===== src/rtl/sp_multi_ctx.sv =====
// ---------------------------------------------------------------------------
// sp_multi_ctx
//   Multi-context stack-pointer unit. Keeps NUM_CTX independent stack
//   pointers, each confined to [SP_BASE, SP_BASE+STACK_DEPTH]. Supports
//   push/pop by a variable word step and direct load. Any op that would
//   leave the legal window is refused: the pointer holds, a one-cycle
//   error pulse is raised and a sticky flag records the fault.
//
// Ports
//   i_clk          clock
//   i_rst_n        asynchronous active-low reset
//   i_ctx_sel      context used by both the op and the read path
//                  (values >= NUM_CTX fall back to context 0)
//   i_sp_op        00 nop, 01 push, 10 pop, 11 load
//   i_sp_step      words moved by push/pop
//   i_sp_load_val  new pointer value for a load
//   i_err_clr      clears the sticky flags (a same-cycle fault wins)
//   o_sp_addr      pointer of the selected context (combinational)
//   o_sp_empty     pointer == SP_BASE
//   o_sp_full      pointer == SP_BASE+STACK_DEPTH
//   o_sp_used      pointer - SP_BASE
//   o_err          registered fault pulse, cycle after the faulting op
//   o_ovf_sticky   overflow seen since last clear
//   o_unf_sticky   underflow / too-low load seen since last clear
// ---------------------------------------------------------------------------
module sp_multi_ctx #(
    parameter int                ADDR_W      = 32,
    parameter logic [ADDR_W-1:0] SP_BASE     = 32'h2000,
    parameter int                STACK_DEPTH = 256,
    parameter int                NUM_CTX     = 4,
    parameter int                STEP_W      = 4,
    localparam int               CTX_W       = (NUM_CTX > 1) ? $clog2(NUM_CTX) : 1,
    localparam int               USED_W      = $clog2(STACK_DEPTH + 1)
) (
    input  logic              i_clk,
    input  logic              i_rst_n,
    input  logic [CTX_W-1:0]  i_ctx_sel,
    input  logic [1:0]        i_sp_op,
    input  logic [STEP_W-1:0] i_sp_step,
    input  logic [ADDR_W-1:0] i_sp_load_val,
    input  logic              i_err_clr,
    output logic [ADDR_W-1:0] o_sp_addr,
    output logic              o_sp_empty,
    output logic              o_sp_full,
    output logic [USED_W-1:0] o_sp_used,
    output logic              o_err,
    output logic              o_ovf_sticky,
    output logic              o_unf_sticky
);

    // All bound arithmetic is done one bit wider than the address so that
    // a push near the top of the address space cannot wrap and look legal.
    localparam int               XW   = ADDR_W + 1;
    localparam logic [XW-1:0]    LO_X = {1'b0, SP_BASE};
    localparam logic [XW-1:0]    HI_X = LO_X + XW'(STACK_DEPTH);
    localparam logic [CTX_W:0]   NCTX = (CTX_W + 1)'(NUM_CTX);

    typedef enum logic [1:0] {
        OP_NOP  = 2'b00,
        OP_PUSH = 2'b01,
        OP_POP  = 2'b10,
        OP_LOAD = 2'b11
    } op_e;

    function automatic logic above_hi(input logic [XW-1:0] v);
        return v > HI_X;
    endfunction

    function automatic logic below_lo(input logic [XW-1:0] v);
        return v < LO_X;
    endfunction

    logic [ADDR_W-1:0] r_sp [NUM_CTX];
    logic              r_err;
    logic              r_ovf;
    logic              r_unf;

    logic [CTX_W-1:0]  w_ctx;
    logic [ADDR_W-1:0] w_cur;
    logic [XW-1:0]     w_cur_x;
    logic [XW-1:0]     w_step_x;
    logic [XW-1:0]     w_ld_x;
    logic [XW-1:0]     w_sum;
    logic [XW-1:0]     w_diff;
    logic [ADDR_W-1:0] w_next;
    logic              w_we;
    logic              w_ovf;
    logic              w_unf;

    // Out-of-range context numbers alias context 0 for read and write alike.
    always_comb begin
        w_ctx = '0;
        if ({1'b0, i_ctx_sel} < NCTX) begin
            w_ctx = i_ctx_sel;
        end
    end

    assign w_cur    = r_sp[w_ctx];
    assign w_cur_x  = {1'b0, w_cur};
    assign w_step_x = XW'(i_sp_step);
    assign w_ld_x   = {1'b0, i_sp_load_val};
    assign w_sum    = w_cur_x + w_step_x;
    assign w_diff   = w_cur_x - w_step_x;

    // Pop underflow is tested as cur < base+step so the subtraction can
    // never wrap into a value that would pass the lower-bound check.
    always_comb begin
        w_next = w_cur;
        w_we   = 1'b0;
        w_ovf  = 1'b0;
        w_unf  = 1'b0;
        case (op_e'(i_sp_op))
            OP_PUSH: begin
                if (above_hi(w_sum)) begin
                    w_ovf = 1'b1;
                end else begin
                    w_we   = 1'b1;
                    w_next = w_sum[ADDR_W-1:0];
                end
            end
            OP_POP: begin
                if (w_cur_x < (LO_X + w_step_x)) begin
                    w_unf = 1'b1;
                end else begin
                    w_we   = 1'b1;
                    w_next = w_diff[ADDR_W-1:0];
                end
            end
            OP_LOAD: begin
                if (above_hi(w_ld_x)) begin
                    w_ovf = 1'b1;
                end else if (below_lo(w_ld_x)) begin
                    w_unf = 1'b1;
                end else begin
                    w_we   = 1'b1;
                    w_next = i_sp_load_val;
                end
            end
            default: begin
            end
        endcase
    end

    always_ff @(posedge i_clk or negedge i_rst_n) begin
        if (!i_rst_n) begin
            for (int i = 0; i < NUM_CTX; i++) begin
                r_sp[i] <= SP_BASE;
            end
        end else if (w_we) begin
            r_sp[w_ctx] <= w_next;
        end
    end

    // A fault in the same cycle as err_clr re-sets its own flag; the other
    // flag still clears.
    always_ff @(posedge i_clk or negedge i_rst_n) begin
        if (!i_rst_n) begin
            r_err <= 1'b0;
            r_ovf <= 1'b0;
            r_unf <= 1'b0;
        end else begin
            r_err <= w_ovf | w_unf;
            r_ovf <= w_ovf | (r_ovf & ~i_err_clr);
            r_unf <= w_unf | (r_unf & ~i_err_clr);
        end
    end

    assign o_sp_addr    = w_cur;
    assign o_sp_empty   = (w_cur_x == LO_X);
    assign o_sp_full    = (w_cur_x == HI_X);
    assign o_sp_used    = USED_W'(w_cur_x - LO_X);
    assign o_err        = r_err;
    assign o_ovf_sticky = r_ovf;
    assign o_unf_sticky = r_unf;

endmodule


===== config.mk =====
export PLATFORM = ihp-sg13g2
export DESIGN_NAME = sp_multi_ctx
export DESIGN_NICKNAME = d
export VERILOG_FILES = /design/src/rtl/sp_multi_ctx.sv
export SDC_FILE = /design/constraint.sdc
export NUM_CORES = 1
export LEC_CHECK = 0
export BUFFER_PORTS_ARGS = -buffer_cell sg13g2_buf_4
export CORE_MARGIN = 22
export CORE_UTILIZATION = 30
export DETAILED_ROUTE_END_ITERATION = 8
export GPL_TIMING_DRIVEN = 0
export PLACE_DENSITY = 0.51
export SKIP_LAST_GASP = 1
export SLEW_MARGIN = 20
export SYNTH_ARGS = -nofsm -noshare
export SYNTH_HDL_FRONTEND = slang
export SYNTH_SLANG_ARGS = --single-unit

===== constraint.sdc =====
create_clock -name i_clk -period 3.3 [get_ports i_clk]
set_clock_uncertainty 0.15 [all_clocks]
set_input_delay 0.495 -clock i_clk [delete_from_list [all_inputs] [get_ports i_clk]]
set_output_delay 0.495 -clock i_clk [all_outputs]
set_load 0.01 [all_outputs]

# After elaboration in Yosys (flattened, before gate mapping)
# Cells that the tools add are included.
# totals
elab_cells	53
input_bits	43
output_inout_bits	46
ff_bits	131
# op_classes
n_addsub	4
mux	23
n_reduce_logical	1
eq_ne	5
bitwise	7
n_lt_le_gt_ge	6
# ops
op	count
$mux W32	7
$bwmux W128	1
$pmux W32 S3	1
$bmux W32 S2	1
$demux W32 S2	1
$eq A32 B14 Y1 const B	2
$add A32 B4 Y33	1
$gt A33 B14 Y1 const B	1
$gt A32 B14 Y1 const B	1
$lt A32 B14 Y1 const B	1
$lt A32 B15 Y1	1
$sub A32 B4 Y32	1
$add A14 B4 Y15 const A	1
$mux W1	9
$sub A9 B1 Y9 const B	1
$eq A2 B2 Y1 const B	2
$pmux W1 S2	2
$ge A3 B3 Y1 const B	1
$lt A3 B1 Y1 const B	1
$not A2 Y3	1
$or A1 B1 Y1	3
$pmux W1 S3	1
$and A1 B1 Y1	2
$eq A2 B1 Y1 const B	1
other kinds (2)	2

# Depth between registers and ports, before layout
# Gate-level depths: netlist of the first run.
# logic_depth
ltp_word	9
ltp_mapped	17
ltp_nobuf	11

# Worst setup path before layout of the first run
# No wires, ideal clock.
# synth_path
kind	input to register
from	in i_ctx_sel[1]
to	reg r_sp[104] (netlist bit)
required_ns	3.018
arrival_time_ns	2.485
path_slack_ns	0.533
setup_time_ns	0.132
path_buffers	4
stages	14
cell_sequence	buf_16 > buf_16 > buf_16 > mux4_1 > or4_1 > or4_1 > nand2b_1 > inv_1 > nand4_1 > a221oi_1 > buf_8 > o21ai_1 > a221oi_1 > a22oi_1
# synth_between
elab_chain_len	9
word_cells_on_any_way	22
classes_between	2 x add/sub; 4 x order compare; 14 x mux; 1 x bitwise; 1 x reduce/logical
# synth_rtl
item	line_no	rtl
start, declared	37	input logic [CTX_W-1:0] i_ctx_sel,
$not A2 Y3 (not written as such) (*)	98	assign w_cur = r_sp[w_ctx];
$bmux W32 S2 (*)	98	
$mux W32 (not written as such) (*) (2 in series)	98	
via o_sp_addr[21]	42	output logic [ADDR_W-1:0] o_sp_addr,
$add A32 B4 Y33	102	assign w_sum = w_cur_x + w_step_x;
$gt A33 B14 Y1	66	return v > HI_X;
$mux W32	114	if (above_hi(w_sum)) begin
$pmux W32 S3	112	case (op_e'(i_sp_op))
$bwmux W128	150	r_sp[w_ctx] <= w_next;
end signal, assigned by index	150	
end, declared	73	logic [ADDR_W-1:0] r_sp [NUM_CTX];
# The timed path passes the listed nets; every way through them passes the cells marked *. The select of a mux whose other input is x is not followed.
# A chain may end at the register's enable or synchronous reset.

# Worst setup path in the final report of the first run
# layout_path
from	in i_ctx_sel[1]
to	reg r_sp[90] (netlist bit)
# layout_between
elab_chain_len	9
word_cells_on_any_way	22
classes_between	2 x add/sub; 4 x order compare; 14 x mux; 1 x bitwise; 1 x reduce/logical
# layout_rtl
item	line_no
$not A2 Y3 (not written as such) (*)	98, 150
$bmux W32 S2	98
$mux W32 (not written as such) (2 in series)	98
$add A32 B4 Y33	102
$gt A33 B14 Y1	66
$mux W32	114
$pmux W32 S3	112
$bwmux W128	150
# Mark *: on every way between the ends. The rest lies on a longest branch, timed or not. The select of a mux whose other input is x is not followed.

==> results of run 1 <==
[layout by cell type (no fill, tap or decap), types with 7 or more instances in the layout]
cell      Yosys  layout
or2_1        10      10
dfrbpq_1    131     131
a22oi_1      18      18
a21oi_1      40      39
nand2b_1     17      17
nor3_1        9       8
mux4_1       32      32
nand3_1      14      14
inv_1        37      39
o21ai_1      53      53
nor4_1       13      12
buf_1        34      86
or4_1        10      10
buf_2        15      27
nand4_1       8       8
buf_8        19      53
a221oi_1     21      21
nand2_1      49      47
buf_16        4      20
nor2_1       42      42
mux2_1      122     122
a21o_1        7       7
buf_4         1     103
and2_1       17      17
[layout make-up]
class	instances	area (µm²)	share of cell area, %
clock buffer	49	1500	8.25
buffer	73	1030	5.66
sequential	131	6420	35.2
multi-input combinational	522	7080	38.8
timing repair buffer	167	1980	10.9
inverter	37	203	1.11
clock inverter	3	16.3	0.0895
[layer usage]
layer   vias up  track usage [%]  share of wire, %
Metal3       99             12.3                49
Metal4        3            0.175               3.8
Metal5        -                0             0.061
Metal2     3183             16.4                48
Metal1     3341                -                 -
[worst reg2reg max path, delay by kind of cell, from the launching register on]
| family | cells | stage delay [ns] |
|---|---|---|
| multiplexers | 2 | 0.41 |
| flip-flops | 1 | 0.23 |
| AND/OR/NAND/NOR | 2 | 0.36 |
| buffers and inverters | 6 | 0.77 |
| AO/OA/AOI/OAI | 6 | 0.98 |
[state kept, by name (all words and copies together) (netlist names)]
name	flops
r_sp	128
o_ovf_sticky	1
o_err	1
o_unf_sticky	1
[cell families after synthesis]
family,share of synthesized area [%]
xor+xnor,1.09
flops,43.7
compound gates,9.76
simple gates,13.7
buf+inv,8.36
mux,23.4
[where the power goes]
group          switching [W]  internal [W]
clock network       0.000607       0.00144
registers           0.000114       0.00256
logic               0.000956      0.000876
[what timing repair did]
| action | in CTS | in global routing |
|---|---|---|
| pin swaps | 6 | 5 |
| gates resized for setup | 35 | 13 |
| endpoints found under the setup margin | 133 | 126 |
| setup buffers | 13 | 9 |
[worst paths after layout]
kind	start	end	cells after the start	slack, ns
max in group asynchronous	i_rst_n	r_sp[125]	5	1.68
min	i_err_clr	o_unf_sticky	2	0.13
min reg2reg	o_unf_sticky	o_unf_sticky	2	0.14
max	i_ctx_sel[1]	r_sp[90]	20	0.09
max reg2reg	r_sp[33]	r_sp[90]	16	0.29
min in group asynchronous	i_rst_n	r_sp[99]	2	0.50
[per-stage QoR]
step | setup slack (ns) | cells | cell area, µm² | utilization [%]
2_1_floorplan | 0.533 | 763 | 14700 | -
3_3_place_gp | -0.124 | 848 | 15900 | 32.9
3_5_place_dp | -1.52 | 908 | 16400 | 33.8
4_1_cts | 0.00319 | 973 | 18100 | 37.4
5_1_grt | -0.00295 | 982 | 18200 | 37.7
6_report | 0.0918 | 982 | 18200 | 37.7
[synth_stat cells (all sizes together)]
library cell,n
nand2b,17
nand4,8
inv,37
xnor2,6
and3,1
a221oi,21
dfrbpq,131
xor2,5
nand3,14
nor3,11
a21o,7
or3,4
a21oi,40
o21ai,53
or2,10
mux2,122
or4,10
nor2,44
mux4,32
buf,73
nor2b,9
nor4,16
nand2,51
a22oi,18
and4,3
and2,17
nand3b,3
==> results by group, run 1 <==
Drt
  • Drt total wl: 37500 µm
  • Metal4 routed WL: 1410 µm
  • Metal2 WL: 17800 µm
  • DRC: 0
  • Wire length on Metal3: 18300 µm
  • Routed len/inst: 38.2 µm
  • Routed vias: 6626
  • Post-route ant nets: 0
  • DRT Pass-1 Iters: 4
  • Vias per inst: 6.75
  • Initial DRC Count: 293

Synth
  • Syn Nets: 806
  • Cell Area, Synth: 14700 µm²
  • Post-synthesis sequential area ratio: 43.7%
  • Syn_area_per_cell: 19.2 µm²
  • Netlist cell types: 36
  • Yosys warnings: 1
  • Mapped Cells: 763
  • Ranking of synthesized cells by area: dfrbpq_1 (44%), mux2_1 (15%), mux4_1 (8.3%), o21ai_1 (3.3%), buf_8 (3.1%)
  • FF+latch count, synth: 131
  • Dominant cell type by area after synthesis: dfrbpq_1
  • Share of the synthesized area in the top cell type: 43.7%

Outcome
  • Status: finished with violations
  • Violated checks: fanout limit

Timing
  • Final Setup Violations: 0
  • TNS Setup: 0 ns
  • FMAX: 312 MHz
  • Max-slew violation count: 0
  • Worst-Margin Slew: 0.405 ns
  • Clock period minus worst slack: 3.21 ns
  • Max-fanout violation count: 1
  • Hold Vio Cnt, Final: 0
  • Period utilisation layout: 97.2%
  • Slew headroom: 83.9%
  • Worst hold slack: 0.134 ns

Die
  • Top-Level Pins: 89
  • N_taps: 0
  • Core Area: 48400 µm²
  • Die area: 70400 µm²
  • Starting density of the core: 30.3%
  • Row Count: 58
  • Die X: 265 µm
  • Die Y-Extent: 265 µm

CTS
  • Hold-fix buffers, CTS: 0
  • H-tree depth: 5
  • Clock sinks: 131
  • TritonCTS clock tree: done
  • Inserted Clock Buffers: 49
  • CTS max path bufs: 3
  • Worst skew pair latency: 0.37 ns
  • Clock-pin slew on the worst setup and hold paths: 0.02 ns
  • Root Buffer: buf_8

Power and ir drop
  • Peak VDD IR: 4790 µV
  • Pwr Density: 360 nW/µm²
  • Total power: 0.00656 W
  • Leak: 2020 nW

Layout
  • Syn-to-layout area delta: 24.2%
  • ANT cells: 0
  • Layout fillers: 3001
  • Layout cell share with drive strength beyond 1: 22.5%
  • Nets: 1024

Setup path
  • Crit path largest cell delay: 0.21 ns
  • WP data required: 3.40 ns
  • Worst Setup End Kind: flop
  • CP delay by family, top: buffers and inverters
  • Worst path slowest cell: or4_1
  • Worst-path maximum fanout: 8
  • WP data arrival: 3.30 ns
  • Crit-path cells: buf_16, buf_16, buf_4, buf_16, buf_4, buf_2, buf_1, or2_1, a221oi_1, or4_1, a22oi_1, a21oi_1, nor4_2, o21ai_1, buf_4, a221oi_1, buf_2, buf_8, buf_2, mux2_1
  • Crit path kind: primary input to flop
  • CP Buf/Inv Count: 11
  • Worst setup SP type: primary input

Min path
  • Worst Hold Class: primary input to flop

Global routing
  • Grt ovf: 0
  • First-pass GRT wire length: 55300 µm
  • Vias in the first global route: 7131
  • Initial antenna violation count: 0
  • Total GRT Usage: 7.12%
  • Largest net degree at the start of global routing: 17

Flow run
  • Max cap viols: 0

Placement
  • GPL Wtd Cong: 0.539
  • Dpl hpwl: 29100 µm
  • # port buffers: 85
(Power assumes the default switching activity.)
==> run 2: changes to the inputs <==
--- a/config.mk
+++ b/config.mk
@@ -10,7 +10,6 @@
 export CORE_UTILIZATION = 30
 export DETAILED_ROUTE_END_ITERATION = 8
 export GPL_TIMING_DRIVEN = 0
-export PLACE_DENSITY = 0.51
 export SKIP_LAST_GASP = 1
 export SLEW_MARGIN = 20
 export SYNTH_ARGS = -nofsm -noshare
==> results by group, run 2 (same netlist as run 1, synthesis figures left out) <==
CTS
  • Clock sinks: 131
  • TritonCTS clock tree: done
  • Root Buffer: buf_8
  • Clock-pin slew on the worst setup and hold paths: 0.03 ns
  • H-tree depth: 5
  • Hold-fix buffers, CTS: 0
  • CTS max path bufs: 3
  • Worst skew pair latency: 0.37 ns
  • Inserted Clock Buffers: 49

Layout
  • Nets: 1022
  • Footprint of the multi-input gates: 7080 µm²
  • Finished Cell Area: 18200 µm²
  • Layout fillers: 2957
  • Commonest non-fill, non-tap cell in the layout: dfrbpq_1
  • Highest-count cells in the layout ignoring fill and taps: dfrbpq_1 (131), mux2_1 (122), buf_4 (102), buf_1 (86), o21ai_1 (53)
  • Finished Layout Cells: 980
  • Max FFs per register: 128
  • Syn-to-layout area delta: 23.9%
  • FF/Latch Area: 6420 µm²
  • ANT cells: 0
  • Layout cell share with drive strength beyond 1: 22.4%
  • Biggest register: r_sp

Setup path
  • WP data required: 3.39 ns
  • Worst Setup End Kind: flop
  • CP Buf/Inv Count: 12
  • Worst-path maximum fanout: 8
  • Worst R2R Start: r_sp[33]
  • Crit-path cells: buf_16, buf_4, buf_8, buf_4, buf_4, buf_4, buf_2, buf_4, nand2b_1, a221oi_1, or4_1, a22oi_1, a21oi_1, nor4_2, o21ai_1, buf_4, a221oi_1, buf_2, buf_8, buf_2, mux2_1
  • Worst R2R Setup Slack: 0.28 ns
  • R2r worst-path depth: 15
  • Crit path largest cell delay: 0.23 ns
  • Top cell by count, worst path: buf_4
  • Reg-to-reg endpoint: r_sp[8]
  • CP delay by family, top: buffers and inverters
  • WP data arrival: 3.31 ns
  • Crit path kind: primary input to flop
  • Worst setup SP type: primary input
  • Worst path slowest cell: or4_1

Timing
  • Hold Vio Cnt, Final: 0
  • Final Setup Violations: 0
  • FMAX: 311 MHz
  • Slew headroom: 84.1%
  • Worst hold slack: 0.127 ns
  • Period utilisation layout: 97.5%
  • Worst-Margin Slew: 0.397 ns
  • RSZ-0062 raised after global routing: false
  • Clock period minus worst slack: 3.22 ns
  • Max-fanout violation count: 1
  • Max-slew violation count: 0

Die
  • Top-Level Pins: 89
  • Row Count: 58
  • Die Y-Extent: 265 µm
  • Starting density of the core: 30.3%
  • Die X: 265 µm
  • Core Area: 48400 µm²
  • N_taps: 0
  • Die area: 70400 µm²

Min path
  • Min-Delay Endpoint: o_unf_sticky
  • Hold Path Cell Cnt: 2
  • Worst Hold Class: primary input to flop
  • Hold_sp: i_err_clr

Outcome
  • Status: finished with violations
  • Violated checks: fanout limit

Drt
  • Post-route ant nets: 0
  • DRC: 0
  • Routed vias: 6711
  • Drt total wl: 36400 µm
  • DRT Pass-1 Iters: 4
  • Initial DRC Count: 416
  • Routed len/inst: 37.2 µm
  • Vias per inst: 6.85

Placement
  • # port buffers: 85
  • Dpl hpwl: 28000 µm
  • Inst Count DP: 911
  • Placed Area: 16400 µm²
  • GPL Wtd Cong: 0.540

Flow run
  • Max cap viols: 0

Global routing
  • Initial antenna violation count: 0
  • First-pass GRT wire length: 53600 µm
  • Largest net degree at the start of global routing: 17
  • Vias in the first global route: 7062
  • Grt ovf: 0
  • Total GRT Usage: 6.88%

Power and ir drop
  • Leak: 2030 nW
  • Peak VDD IR: 4660 µV
  • Pwr Density: 360 nW/µm²
run 2: power by group:
group	switching [W]	internal [W]	total, W
clock network	0.000601	0.00144	0.00204
registers	0.000114	0.00257	0.00268
logic	0.000961	0.000878	0.00184
total	0.00168	0.00488	0.00656
run 2: layer usage:
metal | vias to the layer above | GRT usage, % | routed length, µm
Metal2 | 3207 | 15.6 | 17300
Metal5 | - | 0 | 56
Metal3 | 168 | 12.0 | 17700
Metal4 | 6 | 0.350 | 1360
Metal1 | 3330 | - | -
run 2: what timing repair did:
action,in CTS,in global routing
setup endpoints to repair,132,123
setup buffers,13,4
gates resized for setup,31,16
pin swaps,6,4
run 2: stage by stage:
step           util [%]  power [W]  setup WS, ns  TNS, ns
3_3_place_gp       32.9    0.00438       -0.0813   -0.613
2_1_floorplan         -    0.00382         0.533        0
6_report           37.6    0.00656        0.0820        0
3_5_place_dp       33.8    0.00445         -1.44  -169.84
4_1_cts            37.4    0.00654       0.00149        0
5_1_grt            37.6    0.00682        0.0104        0
run 2: worst max path at each step:
| stage | start | end | slack (ns) | depth (start not counted) |
|---|---|---|---|---|
| after floorplan | i_ctx_sel[1] | r_sp[104] | 0.53 | 14 |
| after global placement | i_ctx_sel[0] | r_sp[66] | -0.08 | 13 |
| after detailed placement | i_ctx_sel[0] | r_sp[11] | -1.44 | 20 |
| after CTS | i_ctx_sel[0] | r_sp[35] | 0.001 | 18 |
| after global routing | i_ctx_sel[0] | r_sp[98] | 0.01 | 16 |
| final | i_ctx_sel[0] | r_sp[56] | 0.08 | 21 |
run 2: cell type report:
cell class                 instances  area share (%)
buffer                            73            5.67
clock buffer                      49            8.26
clock inverter                     3          0.0897
inverter                          37            1.13
multi-input combinational        522            38.9
sequential                       131            35.3
timing repair buffer             165            10.7
==> run 3: changes to the inputs <==
--- a/config.mk
+++ b/config.mk
@@ -7,7 +7,7 @@
 export LEC_CHECK = 0
 export BUFFER_PORTS_ARGS = -buffer_cell sg13g2_buf_4
 export CORE_MARGIN = 22
-export CORE_UTILIZATION = 30
+export CORE_UTILIZATION = 45
 export DETAILED_ROUTE_END_ITERATION = 8
 export GPL_TIMING_DRIVEN = 0
 export SKIP_LAST_GASP = 1
==> constraint.sdc (replaced) <==
create_clock -name i_clk -period 4.2 [get_ports i_clk]
set_clock_uncertainty 0.15 [all_clocks]
set_input_delay 0.63 -clock i_clk [delete_from_list [all_inputs] [get_ports i_clk]]
set_output_delay 0.63 -clock i_clk [all_outputs]
set_load 0.01 [all_outputs]
==> results by group, run 3 (same netlist as run 1, synthesis figures left out) <==
Outcome
  • Status: finished with violations
  • Violated checks: fanout limit

Setup path
  • WP data arrival: 4.05 ns
  • Worst-path maximum fanout: 8
  • Crit path kind: primary input to flop
  • R2r worst-path depth: 15
  • Crit path to: r_sp[53]
  • Crit path from: i_ctx_sel[0]
  • WP data required: 4.30 ns
  • Reg-to-reg endpoint: r_sp[97]
  • Worst Setup End Kind: flop
  • Worst R2R Setup Slack: 1.00 ns
  • Worst setup SP type: primary input
  • Worst R2R Start: r_sp[97]

Global routing
  • Initial antenna violation count: 0
  • Total GRT Usage: 9.13%
  • Grt ovf: 0
  • First-pass GRT wire length: 52200 µm
  • Vias in the first global route: 6976
  • Largest net degree at the start of global routing: 17

Timing
  • Final worst slack: 0.246 ns
  • RSZ-0062 raised after global routing: false
  • Period utilisation layout: 94.1%
  • Hold Vio Cnt, Final: 0
  • TNS Setup: 0 ns
  • Clock period minus worst slack: 3.95 ns
  • Final Setup Violations: 0
  • Worst hold slack: 0.137 ns
  • FMAX: 253 MHz
  • Max-slew violation count: 0
  • Worst-Margin Slew: 0.471 ns
  • Max-fanout violation count: 1
  • Slew headroom: 81.2%

CTS
  • H-tree depth: 5
  • Worst skew pair latency: 0.38 ns
  • TritonCTS clock tree: done
  • Clock-pin slew on the worst setup and hold paths: 0.02 ns
  • Root Buffer: buf_8
  • Clock sinks: 131
  • Inserted Clock Buffers: 49
  • CTS max path bufs: 3

Drt
  • Post-route ant nets: 0
  • Metal2 WL: 16700 µm
  • Metal4 routed WL: 1380 µm
  • Routed len/inst: 36.0 µm
  • Drt total wl: 34700 µm
  • Wire length on Metal3: 16500 µm
  • DRT Pass-1 Iters: 5
  • DRC: 0
  • Vias per inst: 6.99
  • Initial DRC Count: 376
  • Routed vias: 6737

Die
  • Die area: 50500 µm²
  • Die Y-Extent: 225 µm
  • Row Count: 47
  • Top-Level Pins: 89
  • N_taps: 0
  • Core Area: 32100 µm²
  • Starting density of the core: 45.8%
  • Die X: 225 µm

Placement
  • # port buffers: 85
  • Post-place setup slack: -0.618 ns
  • Dpl hpwl: 26700 µm
  • GPL Wtd Cong: 0.601
  • Placed Area: 16400 µm²

Layout
  • Biggest register: r_sp
  • Max FFs per register: 128
  • Finished Cell Area: 17900 µm²
  • Layout cell share with drive strength beyond 1: 20.0%
  • Commonest non-fill, non-tap cell in the layout: dfrbpq_1
  • Highest-count cells in the layout ignoring fill and taps: dfrbpq_1 (131), mux2_1 (122), buf_1 (89), buf_4 (86), o21ai_1 (53)
  • Nets: 1006
  • Final core utilization: 55.9%
  • ANT cells: 0
  • Syn-to-layout area delta: 22.1%

Power and ir drop
  • Leak: 1030 nW
  • Pwr Density: 284 nW/µm²
  • Peak VDD IR: 6770 µV

Min path
  • Worst Hold Class: flop to flop

Flow run
  • Max cap viols: 0
==> run 3: how the worst min path moves through the flow <==
stage              from       end  slack [ns]  depth (start not counted)
6_report       r_sp[40]  r_sp[40]        0.14                          2
5_1_grt        r_sp[98]  r_sp[98]        0.16                          2
2_1_floorplan  r_sp[40]  r_sp[40]        0.11                          2
4_1_cts        r_sp[40]  r_sp[40]        0.14                          2
3_5_place_dp   r_sp[40]  r_sp[40]        0.13                          2
3_3_place_gp   r_sp[40]  r_sp[40]        0.13                          2
==> run 3: where the power goes <==
part           switching (W)  internal [W]
sequential         0.0000925       0.00202
clock               0.000470       0.00113
combinational       0.000730      0.000661
==> run 3: worst max-delay path, stage by stage <==
cell,delay [ns]
buf_16,0.05
buf_2,0.16
buf_8,0.12
buf_2,0.20
buf_4,0.16
buf_2,0.19
buf_2,0.14
buf_1,0.20
mux4_1,0.26
or4_1,0.25
nand2b_1,0.09
inv_1,0.12
nand4_1,0.24
a21oi_1,0.13
o21ai_1,0.17
a221oi_1,0.18
buf_2,0.17
buf_8,0.10
buf_1,0.25
mux2_1,0.23
==> run 3: final cells by class <==
class / count / area, µm²
Clock inverter: 3 / 16.3
Multi-Input combinational cell: 522 / 7050
Buffer: 73 / 1030
Sequential cell: 131 / 6420
Fill cell: 1690 / 14100
Clock buffer: 49 / 1500
Inverter: 37 / 201
Timing Repair Buffer: 149 / 1710
==> run 3: metal layers <==
metal | track usage [%] | vias to the layer above | share of wire (%)
Metal2 | 21.3 | 3244 | 48
Metal3 | 15.4 | 183 | 48
Metal1 | - | 3299 | -
Metal5 | 0 | - | 0.14
Metal4 | 0.470 | 11 | 4.0
==> run 3: stage by stage <==
step,std cells,total power [W]
final,964,0.00510
after global routing,964,0.00531
after CTS,963,0.00509
after detailed placement,911,0.00349
after global placement,848,0.00344
after floorplan,763,0.00301
==> run 3: repair_timing <==
action,4_1_cts,5_1_grt
resized for setup,3,7
setup buffers,0,1
setup endpoints to repair,108,105
pin swaps,0,1
endpoints found under the hold margin,0,0
hold buffers,0,0
